<file path="src/rtl/se_ctl_pkg.sv">
// Shared types and constants for the SE16_32 arbiter slice.
package se_ctl_pkg;

   localparam int NUM_REQ = 2;

   typedef enum logic [1:0] {
      SIGN   = 2'b00,
      ZERO   = 2'b01,
      LUI    = 2'b10,
      BRANCH = 2'b11
   } ext_mode_t;

   typedef enum logic {
      EMPTY = 1'b0,
      FULL  = 1'b1
   } arb_state_t;

endpackage

</file>
<file path="src/rtl/se16_32_arbiter_se16_32.sv">
// Shared 16-to-32 bit sign extender.
module SE16_32 (
   input  logic [15:0] i_imm,
   output logic [31:0] o_ext
);

   assign o_ext = {{16{i_imm[15]}}, i_imm};

endmodule

</file>
<file path="src/rtl/se16_32_arbiter.sv">
// Round-robin arbiter sharing one SE16_32 between the ALU-immediate
// requester (0) and the branch-offset requester (1), with a one-entry
// registered result stage and saturating per-requester grant counters.
module se16_32_arbiter
   import se_ctl_pkg::*;
#(
   parameter int CNT_W = 16
) (
   input  logic               clk,
   input  logic               rst_n,
   input  logic [NUM_REQ-1:0] req_valid,
   output logic [NUM_REQ-1:0] req_ready,
   input  logic [15:0]        req_imm0,
   input  logic [15:0]        req_imm1,
   input  logic [1:0]         req_mode0,
   input  logic [1:0]         req_mode1,
   output logic               out_valid,
   input  logic               out_ready,
   output logic [31:0]        out_data,
   output logic               out_id,
   output logic [CNT_W-1:0]   grant_cnt0,
   output logic [CNT_W-1:0]   grant_cnt1
);

   arb_state_t       r_state;
   logic             r_rr;
   logic [31:0]      r_data;
   logic             r_id;
   logic [CNT_W-1:0] r_cnt0;
   logic [CNT_W-1:0] r_cnt1;

   logic             w_winner;
   logic             w_canAccept;
   logic             w_xfer;
   logic [15:0]      w_imm;
   ext_mode_t        w_mode;
   logic [31:0]      w_ext;
   logic [31:0]      w_result;

   // A lone requester wins outright; on a tie the round-robin pointer decides.
   always_comb begin
      w_winner = r_rr;
      if (req_valid == 2'b01) begin
         w_winner = 1'b0;
      end else if (req_valid == 2'b10) begin
         w_winner = 1'b1;
      end
   end

   assign w_canAccept = (r_state == EMPTY) | out_ready;
   assign w_xfer      = w_canAccept & req_valid[w_winner];
   assign req_ready   = w_canAccept ? (w_winner ? 2'b10 : 2'b01) : 2'b00;

   assign w_imm  = w_winner ? req_imm1 : req_imm0;
   assign w_mode = ext_mode_t'(w_winner ? req_mode1 : req_mode0);

   SE16_32 u_se (
      .i_imm (w_imm),
      .o_ext (w_ext)
   );

   // Mode mux around the shared extender; branch offsets drop the top two bits.
   always_comb begin
      w_result = w_ext;
      case (w_mode)
         SIGN:    w_result = w_ext;
         ZERO:    w_result = {16'h0000, w_imm};
         LUI:     w_result = {w_imm, 16'h0000};
         BRANCH:  w_result = {w_ext[29:0], 2'b00};
         default: w_result = w_ext;
      endcase
   end

   // Result-register FSM: load on every transfer, drain when the consumer takes it.
   always_ff @(posedge clk or negedge rst_n) begin
      if (!rst_n) begin
         r_state <= EMPTY;
         r_rr    <= 1'b0;
         r_data  <= 32'h0;
         r_id    <= 1'b0;
      end else begin
         case (r_state)
            EMPTY: begin
               if (w_xfer) begin
                  r_data  <= w_result;
                  r_id    <= w_winner;
                  r_rr    <= ~w_winner;
                  r_state <= FULL;
               end
            end
            FULL: begin
               if (w_xfer) begin
                  r_data  <= w_result;
                  r_id    <= w_winner;
                  r_rr    <= ~w_winner;
                  r_state <= FULL;
               end else if (out_ready) begin
                  r_state <= EMPTY;
               end
            end
            default: r_state <= EMPTY;
         endcase
      end
   end

   // Per-requester grant counters that stick at all-ones.
   always_ff @(posedge clk or negedge rst_n) begin
      if (!rst_n) begin
         r_cnt0 <= '0;
         r_cnt1 <= '0;
      end else if (w_xfer) begin
         if (!w_winner && (r_cnt0 != '1)) begin
            r_cnt0 <= r_cnt0 + CNT_W'(1);
         end
         if (w_winner && (r_cnt1 != '1)) begin
            r_cnt1 <= r_cnt1 + CNT_W'(1);
         end
      end
   end

   assign out_valid  = (r_state == FULL);
   assign out_data   = r_data;
   assign out_id     = r_id;
   assign grant_cnt0 = r_cnt0;
   assign grant_cnt1 = r_cnt1;

endmodule

</file>
<file path="config.mk">
export PLATFORM = ihp-sg13g2
export DESIGN_NAME = se16_32_arbiter
export DESIGN_NICKNAME = d
export VERILOG_FILES = /design/src/rtl/se_ctl_pkg.sv /design/src/rtl/se16_32_arbiter_se16_32.sv /design/src/rtl/se16_32_arbiter.sv
export SDC_FILE = /design/constraint.sdc
export NUM_CORES = 1
export LEC_CHECK = 0
export BUFFER_PORTS_ARGS = -buffer_cell sg13g2_buf_2
export CAP_MARGIN = 20
export CORE_MARGIN = 22
export CORE_UTILIZATION = 45
export DETAILED_ROUTE_END_ITERATION = 16
export GPL_TIMING_DRIVEN = 0
export PLACE_DENSITY = 0.78
export SLEW_MARGIN = 25
export SYNTH_ARGS = -nofsm -noshare
export SYNTH_HDL_FRONTEND = slang
export SYNTH_SLANG_ARGS = --single-unit
</file>
<file path="constraint.sdc">
create_clock -name clk -period 1.9 [get_ports clk]
set_input_delay 0.475 -clock clk [delete_from_list [all_inputs] [get_ports clk]]
set_output_delay 0.475 -clock clk [all_outputs]
set_load 0.03 [all_outputs]
</file>
# Word-level counts from Yosys, hierarchy flattened

Index checks and enable logic that the tools add are counted.

Input port bits: 41
Output and inout bits: 68
Bits in registers: 67
Word-level logic and storage cells: 42

Multiplexer cells: 16
Magnitude comparators: 1
Add/sub/neg operators: 2
Bitwise logic cells: 4
Eq/ne operators: 7
Reduce and logical (&&, ||, !) cells: 6

Operators with widths:

| kind                                                                         | number |
|---|---|
| 32-bit case mux with 4 select lines                                          | 1 |
| 16-bit by 1-bit adder with 16-bit output, second input constant              | 2 |
| 32-bit 2-to-1 mux                                                            | 1 |
| 16-bit inequality test, second input constant                                | 2 |
| 16-bit 2-to-1 mux                                                            | 1 |
| 1-bit 2-to-1 mux                                                             | 9 |
| 2-bit == test, second input constant                                         | 3 |
| 2-bit 2-to-1 mux                                                             | 3 |
| 2-bit by 1-bit == test with 1-bit output, second input constant              | 2 |
| 2-bit AND reduction                                                          | 2 |
| 1-bit logical AND                                                            | 2 |
| 2-bit logical NOT                                                            | 1 |
| 1-bit by 2-bit less-than comparator with 1-bit output, second input constant | 1 |
| 1-bit NOT                                                                    | 2 |
| 1-bit case mux with 2 select lines                                           | 1 |
| 1-bit AND                                                                    | 1 |
| 1-bit logical NOT                                                            | 1 |
| 1-bit bitwise OR                                                             | 1 |

# Longest topological paths before layout

Gate-level depths: netlist of run 1.

Depth in word-level cells: 8
Mapped depth: 8
Mapped depth without buffers: 5

# By module

Synthesis of run 1 repeated with hierarchy kept, for this count alone.

Cells, all modules: 457
Area total of the unflattened synthesis: 7,243.6 um2

Modules (own cells, without submodules):

| module          | cells each | area each (um2) | instances | seq. area each (um2) |
|---|---|---|---|---|
| se16_32_arbiter | 425        | 7,011.4         | 1         | 3,282.2 |
| SE16_32         | 32         | 232.2           | 1         | 0.0 |

# Worst setup path after synthesis of run 1

OpenSTA, ideal clock, no wires.

Kind: input port to output port
Start point: input port req_valid[0]
End point: output port req_ready[0]
Data required time: 1.425 ns
Cell stages on the path: 6
Setup slack: 0.279 ns
Buffers on the path: 3
Arrival time: 1.146 ns
Path through: nand2b_1 -> buf_4 -> a21oi_1 -> buf_2 -> buf_4 -> and2_1

Longest elaborated chain between the ends: 5
Elaborated cells on any way between the ends: 6
Classes of those cells: eq/ne (2); mux (4)

Ends and longest elaborated chain:

| what                               | RTL line              | text |
|---|---|---|
| start, declared                    | se16_32_arbiter.sv:11 | `input logic [NUM_REQ-1:0] req_valid,` |
| 2-bit == test                      | se16_32_arbiter.sv:45 | `end else if (req_valid == 2'b10) begin` |
| 1-bit 2-to-1 mux                   | se16_32_arbiter.sv:45 |  |
| 1-bit 2-to-1 mux (*)               | se16_32_arbiter.sv:43 | `if (req_valid == 2'b01) begin` |
| 2-bit 2-to-1 mux (*) (2 in series) | se16_32_arbiter.sv:52 | `assign req_ready = w_canAccept ? (w_winner ? 2'b10 : 2'b01) : 2'b00;` |
| end, declared                      | se16_32_arbiter.sv:12 | `output logic [NUM_REQ-1:0] req_ready,` |

Every way passes the cells marked *; elsewhere a longest branch is shown, timed or not.

# Final worst setup path of run 1

Ends and elaborated chain as after synthesis.

==> metrics, run 1 <==
htree depth=4; Crit path required time=1420 ps; final hold vios=0; DR WL/cell=28.89 um; die area=26160 um^2; Num CTS Buffers=17; well tap count=0; slowest CP cell=buf_2; Synth top area share=52.63%; Placeable Area=13340 um^2; static leakage=388.4 nW; chip width=161.7 um; Root Buffer=buf_4; Synth Register Bits=67; Max VDD drop=0.01654 V; status=finished, violations left; first-pass GRT wire length=22920 um; Critical R2R Capture=out_data[8]$_DFFE_PN0P_; Syn Nets=402; sequential cell area=3284 um^2; Worst Tran Pin Value=406.2 ps; Critical Path Source Type=primary input; GRT Util Overall=7.911%; Initial Util=46.78%; final core area utilization=59.36%; Worst R2R Setup Slack=310 ps; Worst Path Class, Setup=in -> out; Ys Warns=1; max-fanout violation count=1; # IOs=109; reg2reg path depth=10; Mapped Avg Cell Area=17.28 um^2; CTS tree=built; FILL cells=707; Die Y=161.7 um; Post-Syn Area=6238 um^2; sw frac=26.17%; via count=3254; hpwl dp=12350 um; worst setup path endpoint=req_ready[0]; initial antenna violation count=0; main area contributors after synthesis=dfrbpq_1 53%, mux2_1 6.7%, a22oi_1 5.9%, nand2_1 5.6%, a21oi_1 2.9%; critical path capture point type=output port; Hold Crit Class=reg -> reg; critical hold path startpoint=out_data[14]$_DFFE_PN0P_; DRC=0; share of layout cells above drive strength 1=26.72%; Post-Synthesis Cells=361; Synth area leader=dfrbpq_1; Gate power share=22.5%; final slew viol count=0; unrepaired setup endpoints after global routing=no; RR Startpoint=r_rr$_DFFE_PN0P_; vias in the first global route=3298; setup violators final=0; failing checks=fanout limit; Final WS setup=110.3 ps; Post-DRT Antenna Nets=0; internal power=3.312 mW; vias per cell=6.210; Max Cap Violations=0; largest net degree at the start of global routing=17; Crit Path Max Fanout=8; GP Congestion=0.5322; worst path cell trace=buf_2 -> nand2b_1 -> buf_4 -> buf_8 -> a21oi_1 -> buf_2 -> buf_16 -> and2_1 -> buf_4; drt total wl=15140 um; synth-to-layout area growth=26.91%; crit share post-route=94.20%; critical path arrival=1310 ps; nets@finish=554; FP Rows=30; fmax=0.5588 GHz; Port Buffers=108; reported net switching power=1.174 mW; Clock Latency Late Sink=330 ps; GRT Residual Overflow=0; critical path launch point=req_valid[0]; slowest stage delay, CP=150 ps; area of the multi-input gates=2682 um^2; drt first pass iters=4; delay-heaviest family, CP=buffers and inverters; sequential share of power=54.1%; 1st-iter DRT viols=174; post-synth cell types=33; post-synthesis sequential area ratio=52.63%; pre-CTS WS=-211.1 ps; Bufs and invs on worst path=6; clock buffer depth=2; Power Density=566.8 nW/um^2; cts-stage hold buffer count=0; Clk pwr share=23.4%; Relative slew margins=83.80%; min Tclk post-route=1790 ps; Sink Count=67; clock-pin slew on the worst setup and hold paths=30 ps; critical path depth in cells=9; Final Skew=2.467 ps; Diodes inserted=0; Total Power=4.487 mW
[logic make-up after synthesis]
group,count (synthesis),synth area share [%]
DFF,67,52.63
AOI/OAI and AO/OA,74,11.94
buffers and inverters,39,4.393
and+or+nand+nor,145,20.95
xor gates and xnor gates,12,2.793
muxes,24,7.302
[stage by stage]
step                      hold slack, ps  std cells  setup TNS [ps]  area (um^2)
after global placement             272.2        469               0         7218
after floorplan                    336.9        361               0         6238
after CTS                          286.7        522               0         7867
after detailed placement           277.5        492           -1311         7385
after global routing               306.2        524               0         7916
final                              284.2        524               0         7916
[synthesized netlist by cell type]
cell	count
a21o_1	2
a21oi_1	20
a221oi_1	1
a22oi_1	34
and2_1	6
and3_1	6
and4_1	4
buf_1	6
buf_2	4
buf_4	2
buf_8	1
dfrbpq_1	67
inv_1	26
mux2_1	23
mux4_1	1
nand2_1	48
nand2_2	1
nand2b_1	6
nand2b_2	1
nand3_1	19
nand4_1	12
nor2_1	17
nor2_2	1
nor2b_1	8
nor3_1	10
nor4_1	1
nor4_2	2
o21ai_1	17
or2_1	1
or2_2	1
or4_1	1
xnor2_1	10
xor2_1	2
[state kept, by name, indices dropped and copies added (netlist names)]
register / cells
grant_cnt0: 16
grant_cnt1: 16
out_data: 32
out_id: 1
out_valid: 1
r_rr: 1
[cells in the final DEF, fill, tap and decap left out, drive strengths merged, types with 2 or more instances in the layout]
master    n
buf     163
dfrbpq   67
nand2    49
inv      39
a22oi    34
mux2     23
a21oi    20
nand3    19
nor2     18
o21ai    17
nand4    12
nor3     10
xnor2    10
nor2b     8
nand2b    7
and2      6
and3      6
and4      4
nor4      3
xor2      2
a21o      2
or2       2
[worst min-delay path, stage by stage, from the launching register on]
cell	delay (ps)
dfrbpq_1	180
nand2_1	40
o21ai_1	40
[cell type report]
class | count | area share, %
clock inverter | 13 | 0.8939
clock buffer | 17 | 4.951
inverter | 26 | 1.788
buffer | 12 | 1.490
multi-input combinational | 255 | 33.88
timing repair buffer | 134 | 15.52
sequential | 67 | 41.49
[per-layer routing]
layer   vias up  routed length, um  track usage, %
Metal3       69               6198           11.62
Metal2     1539               8537           21.00
Metal1     1646                  -               -
Metal5        -                  0               0
Metal4        0                400          0.1744
[how the worst min path moves through the flow]
stage,end,cells after the start
2_1_floorplan,r_rr$_DFFE_PN0P_,1
3_3_place_gp,out_data[4]$_DFFE_PN0P_,2
3_5_place_dp,out_data[14]$_DFFE_PN0P_,2
4_1_cts,out_data[14]$_DFFE_PN0P_,2
5_1_grt,out_data[6]$_DFFE_PN0P_,2
6_report,out_data[14]$_DFFE_PN0P_,2
[power by group through the flow]
stage	logic, mW	registers (mW)	clock network, mW
after detailed placement	1.00	2.44	0
after floorplan	0.334	2.68	0
after global routing	1.10	2.45	1.12
after global placement	0.967	2.43	0
final	1.01	2.43	1.05
after CTS	1.01	2.43	1.07
[timing repair]
item	in CTS	in global routing
gates cloned	0	0
gates resized for setup	5	4
hold endpoints to repair	0	0
setup buffers	0	3
setup endpoints to repair	2	2
Note: power is estimated with default switching activity, not from simulation.
==> inputs of run 2 (changes only) <==
Settings changed: SETUP_SLACK_MARGIN set to 0.4.
==> run 2 against run 1 <==
The flow still finishes with violations (fanout limit). Clock skew up 2.4 ps. Final area up 4.1%. Die area unchanged. Count of clock-buffer cells in the layout stayed put. Core utilization up 2.4 points. Critical path depth unchanged. Wire length increased by 1.1%. Global-route usage rose by 0.23 points.
==> metrics, run 2 (synthesis results as in run 1) <==
FP Rows=30; vias in the first global route=3374; synth-to-layout area growth=32.05%; Worst Tran Pin Value=339.3 ps; GP Congestion=0.5358; crit share post-route=89.36%; placed cells=492; most frequent cells in the layout=116 x buf_2, 66 x dfrbpq_1, 47 x nand2_1; DRC=0; Root Buffer=buf_4; slowest stage delay, CP=190 ps; Initial Util=46.78%; CTS tree=built; FILL cells=693; most common cell after layout, fill and taps aside=buf_2; GRT Residual Overflow=0; failing checks=fanout limit; critical path arrival=1220 ps; delay-heaviest family, CP=buffers and inverters; Placeable Area=13340 um^2; Crit path required time=1420 ps; # IOs=109; Bufs and invs on worst path=6; Power Density=550.7 nW/um^2; slowest CP cell=dfrbpq_2; setup_tns=0 ps; largest net degree at the start of global routing=17; Die Y=161.7 um; first-pass GRT wire length=23490 um; hpwl dp=12100 um; clock buffer depth=2; Num CTS Buffers=17; initial antenna violation count=0; GRT Util Overall=8.142%; wl on Metal2=8460 um; share of layout cells above drive strength 1=29.25%; Relative slew margins=86.47%; Crit path top cell by count=buf_8; Hold Crit Class=reg -> reg; htree depth=4; top layer in use=Metal4; Metal4 WL=449 um; well tap count=0; fmax=0.5890 GHz; Clock Latency Late Sink=340 ps; final slew viol count=0; final hold vios=0; via count=3350; Worst Path Class, Setup=reg -> out; Post-DRT Antenna Nets=0; vias per cell=6.124; nets@finish=577; clock-pin slew on the worst setup and hold paths=30 ps; drt first pass iters=4; die area=26160 um^2; chip width=161.7 um; Critical Path Source Type=flip-flop; static leakage=375.6 nW; Diodes inserted=0; critical path capture point type=output port; DR WL/cell=27.98 um; worst path cell trace=nand2b_1 -> buf_4 -> buf_8 -> a21oi_2 -> buf_8 -> buf_16 -> buf_16 -> and2_2 -> buf_8; max FFs per register=32; setup violators final=0; max-fanout violation count=1; Sink Count=67; Metal3 WL post-DR=6392 um; Layout Cells excl Fill=547; unrepaired setup endpoints after global routing=yes; drt total wl=15300 um; Final Skew=4.897 ps; status=finished, violations left; min Tclk post-route=1698 ps; Max Cap Violations=0; 1st-iter DRT viols=208; Crit Path Max Fanout=3; Max VDD drop=0.01141 V; Port Buffers=108
-- run 2: final cells by class --
cell class              instances  area, um^2  share of cell area (%)
clock inverters                13       70.76                  0.8590
multi-input cells             255        2723                   33.06
repair buffers                156        1448                   17.58
inverters                      26       141.5                   1.718
plain buffers                  13       177.8                   2.159
clock buffers                  17       391.9                   4.758
flip-flops and latches         67        3284                   39.87
-- run 2: tightest hold or removal path: cells and delay by family (launching register included) --
kind             cells  cell delay (ps)
flip-flops           1              180
AO/OA/AOI/OAI        1               40
AND/OR/NAND/NOR      1               40
-- run 2: repair_timing --
item	in CTS	in global routing
setup endpoints to repair	35	35
resized for setup	19	8
setup buffers	21	4
hold buffers	0	0
pin swaps	8	2
-- run 2: routing by layer --
| metal | vias up | global-route usage (%) |
|---|---|---|
| Metal3 | 85 | 12.13 |
| Metal2 | 1563 | 21.52 |
| Metal1 | 1702 | - |
| Metal4 | 0 | 0.05233 |
| Metal5 | - | 0 |
-- run 2: final timing paths --
check,depth (start not counted),slack [ps],from,to
setup / recovery,9,200,r_rr$_DFFE_PN0P_,req_ready[0]
min in group asynchronous,2,550,rst_n,grant_cnt1[9]$_DFFE_PN0P_
hold / removal,2,280,out_data[11]$_DFFE_PN0P_,out_data[11]$_DFFE_PN0P_
max in group asynchronous,4,780,rst_n,out_data[14]$_DFFE_PN0P_
hold reg to reg,2,280,out_data[11]$_DFFE_PN0P_,out_data[11]$_DFFE_PN0P_
setup reg to reg,8,340,out_valid$_DFF_PN0_,out_data[30]$_DFFE_PN0P_
-- run 2: power by group --
group	internal (mW)	switching [mW]	total [mW]
Clock	0.655	0.395	1.05
Combinational	0.413	0.651	1.06
Sequential	2.28	0.139	2.42
Total	3.35	1.19	4.54
-- run 2: through the flow --
step	hold slack, ps	instance area (um^2)	setup slack (ps)	util [%]	power [mW]
final	283.4	8237	202.1	61.77	4.537
after global routing	303.6	8237	121.8	61.77	4.723
after CTS	286.6	8174	192.6	61.29	4.556
after detailed placement	276.9	7441	-226.4	55.80	3.453
after global placement	272.2	7274	180.9	54.54	3.410
after floorplan	336.9	6294	416.9	-	3.029
==> inputs of run 3 (changes only) <==
Settings changed: CORE_MARGIN 22 to unset.
Clock period 1.9 ns to 1.7 ns, I/O delays scaled along.
==> run 3 against run 2 <==
The flow still finishes with violations (fanout limit). Total power up 13%. Via count up 6.2%. Critical endpoint unchanged. Sequential power up 12%. Flip-flop and latch count unchanged. First-iteration DRC count up 18%. Worst setup slack worse by 170 ps. Non-clock buffer count up 12. Clock skew about the same. Wire length up 3.2%. Final area up 2.3%. Largest power group unchanged. Cell count up 2.2%. Die area down 11%.
==> metrics, run 3 (synthesis results as in run 1) <==
Relative slew margins=87.22%; setup violators final=0; CTS tree=built; Diodes inserted=0; final hold vios=0; Crit Path Max Fanout=4; first-pass GRT wire length=22900 um; well tap count=0; Max VDD drop=0.007625 V; Worst Tran Pin Value=320.4 ps; static leakage=361.7 nW; final instance area=8428 um^2; Worst R2R Setup Slack=180 ps; Critical Path Source Type=flip-flop; 1st-iter DRT viols=245; Placeable Area=13280 um^2; cts-stage hold buffer count=0; Worst Path Class, Setup=reg -> out; Die Y=152.7 um; Max Cap Violations=0; final slew viol count=0; Total Power=5.126 mW; Sink Count=67; crit share post-route=97.97%; max-fanout violation count=1; most frequent cells in the layout=115 x buf_2, 66 x dfrbpq_1, 52 x buf_1; Clock Latency Late Sink=330 ps; GRT Residual Overflow=0; share of layout cells above drive strength 1=29.87%; Final Skew=4.612 ps; initial antenna violation count=0; failing checks=fanout limit; DR WL/cell=28.24 um; Initial Util=46.97%; Port Buffers=108; Power Density=608.3 nW/um^2; largest net degree at the start of global routing=17; fmax=0.6004 GHz; vias per cell=6.365; Cell Area, Placed=7481 um^2; min Tclk post-route=1666 ps; GP Congestion=0.5196; nets@finish=589; drt first pass iters=4; setup_tns=0 ps; critical path capture point type=output port; max FFs per register=32; status=finished, violations left; Num CTS Buffers=17; pre-CTS WS=-328.5 ps; htree depth=4; unrepaired setup endpoints after global routing=yes; critical path arrival=1240 ps; most common cell after layout, fill and taps aside=buf_2; GRT Util Overall=8.842%; Root Buffer=buf_4; DRC=0; Hold Crit Class=reg -> reg; die area=23330 um^2; # IOs=109; Crit path required time=1270 ps; clock-pin slew on the worst setup and hold paths=40 ps; hpwl dp=11880 um; Final WS setup=34.43 ps; vias in the first global route=3322; synth-to-layout area growth=35.11%; FP Rows=30; via count=3558; chip width=152.7 um; final core area utilization=63.46%; clock buffer depth=2; Post-DRT Antenna Nets=0; drt total wl=15790 um
## run 3: cell types whose count changed in the layout (fill, tap and decap cells not counted), moves of 2 or more
cell,previous run,this run
buf_1,43,52
buf_16,2,4
buf_4,3,6
nor2b_2,1,3
nor2b_1,7,5
## run 3: what timing repair did
item | CTS | global route
gates resized for setup | 17 | 22
pin swaps | 7 | 17
setup buffers | 15 | 21
endpoints found under the setup margin | 45 | 55
## run 3: area by class of cell
cell class                      count  area [um^2]
Inverter                           26        141.5
Timing Repair Buffer              168         1591
Sequential cell                    67         3284
Multi-Input combinational cell    255         2747
Clock inverter                     13        70.76
Clock buffer                       17        391.9
Fill cell                         680         4854
Buffer                             13        201.4
## run 3: final timing paths
check                                         startpoint                       end  cells past startpoint
worst min register to register  out_data[14]$_DFFE_PN0P_  out_data[14]$_DFFE_PN0P_                      2
worst min-delay path            out_data[14]$_DFFE_PN0P_  out_data[14]$_DFFE_PN0P_                      2
max in group asynchronous                          rst_n  out_data[14]$_DFFE_PN0P_                      4
worst max register to register          r_rr$_DFFE_PN0P_  out_data[29]$_DFFE_PN0P_                     12
min in group asynchronous                          rst_n          r_rr$_DFFE_PN0P_                      2
worst max-delay path                    r_rr$_DFFE_PN0P_              req_ready[0]                      9
## run 3: power breakdown
part / switching, mW / internal (mW)
sequential: 0.158 / 2.55
clock: 0.466 / 0.731
combinational: 0.736 / 0.483
## run 3: worst max-delay path, cell delays in order (launching register included)
cell      delay, ps
dfrbpq_2        190
nand2b_1         80
buf_4            90
buf_8            70
a21oi_2          70
buf_8            90
buf_16           60
buf_16           60
and2_2          100
buf_8            80
## run 3: through the flow
stage	hold WS, ps	instances
after floorplan	336.9	361
after global placement	272.9	469
after detailed placement	279.3	493
after CTS	291.6	538
after global routing	300.4	559
final	289.6	559
## run 3: layer usage
metal | routed length (um) | global-route usage [%] | vias up
Metal3 | 6211 | 12.46 | 186
Metal4 | 1024 | 0 | 0
Metal5 | 0 | 0 | -
Metal2 | 8550 | 24.41 | 1654
Metal1 | - | - | 1718
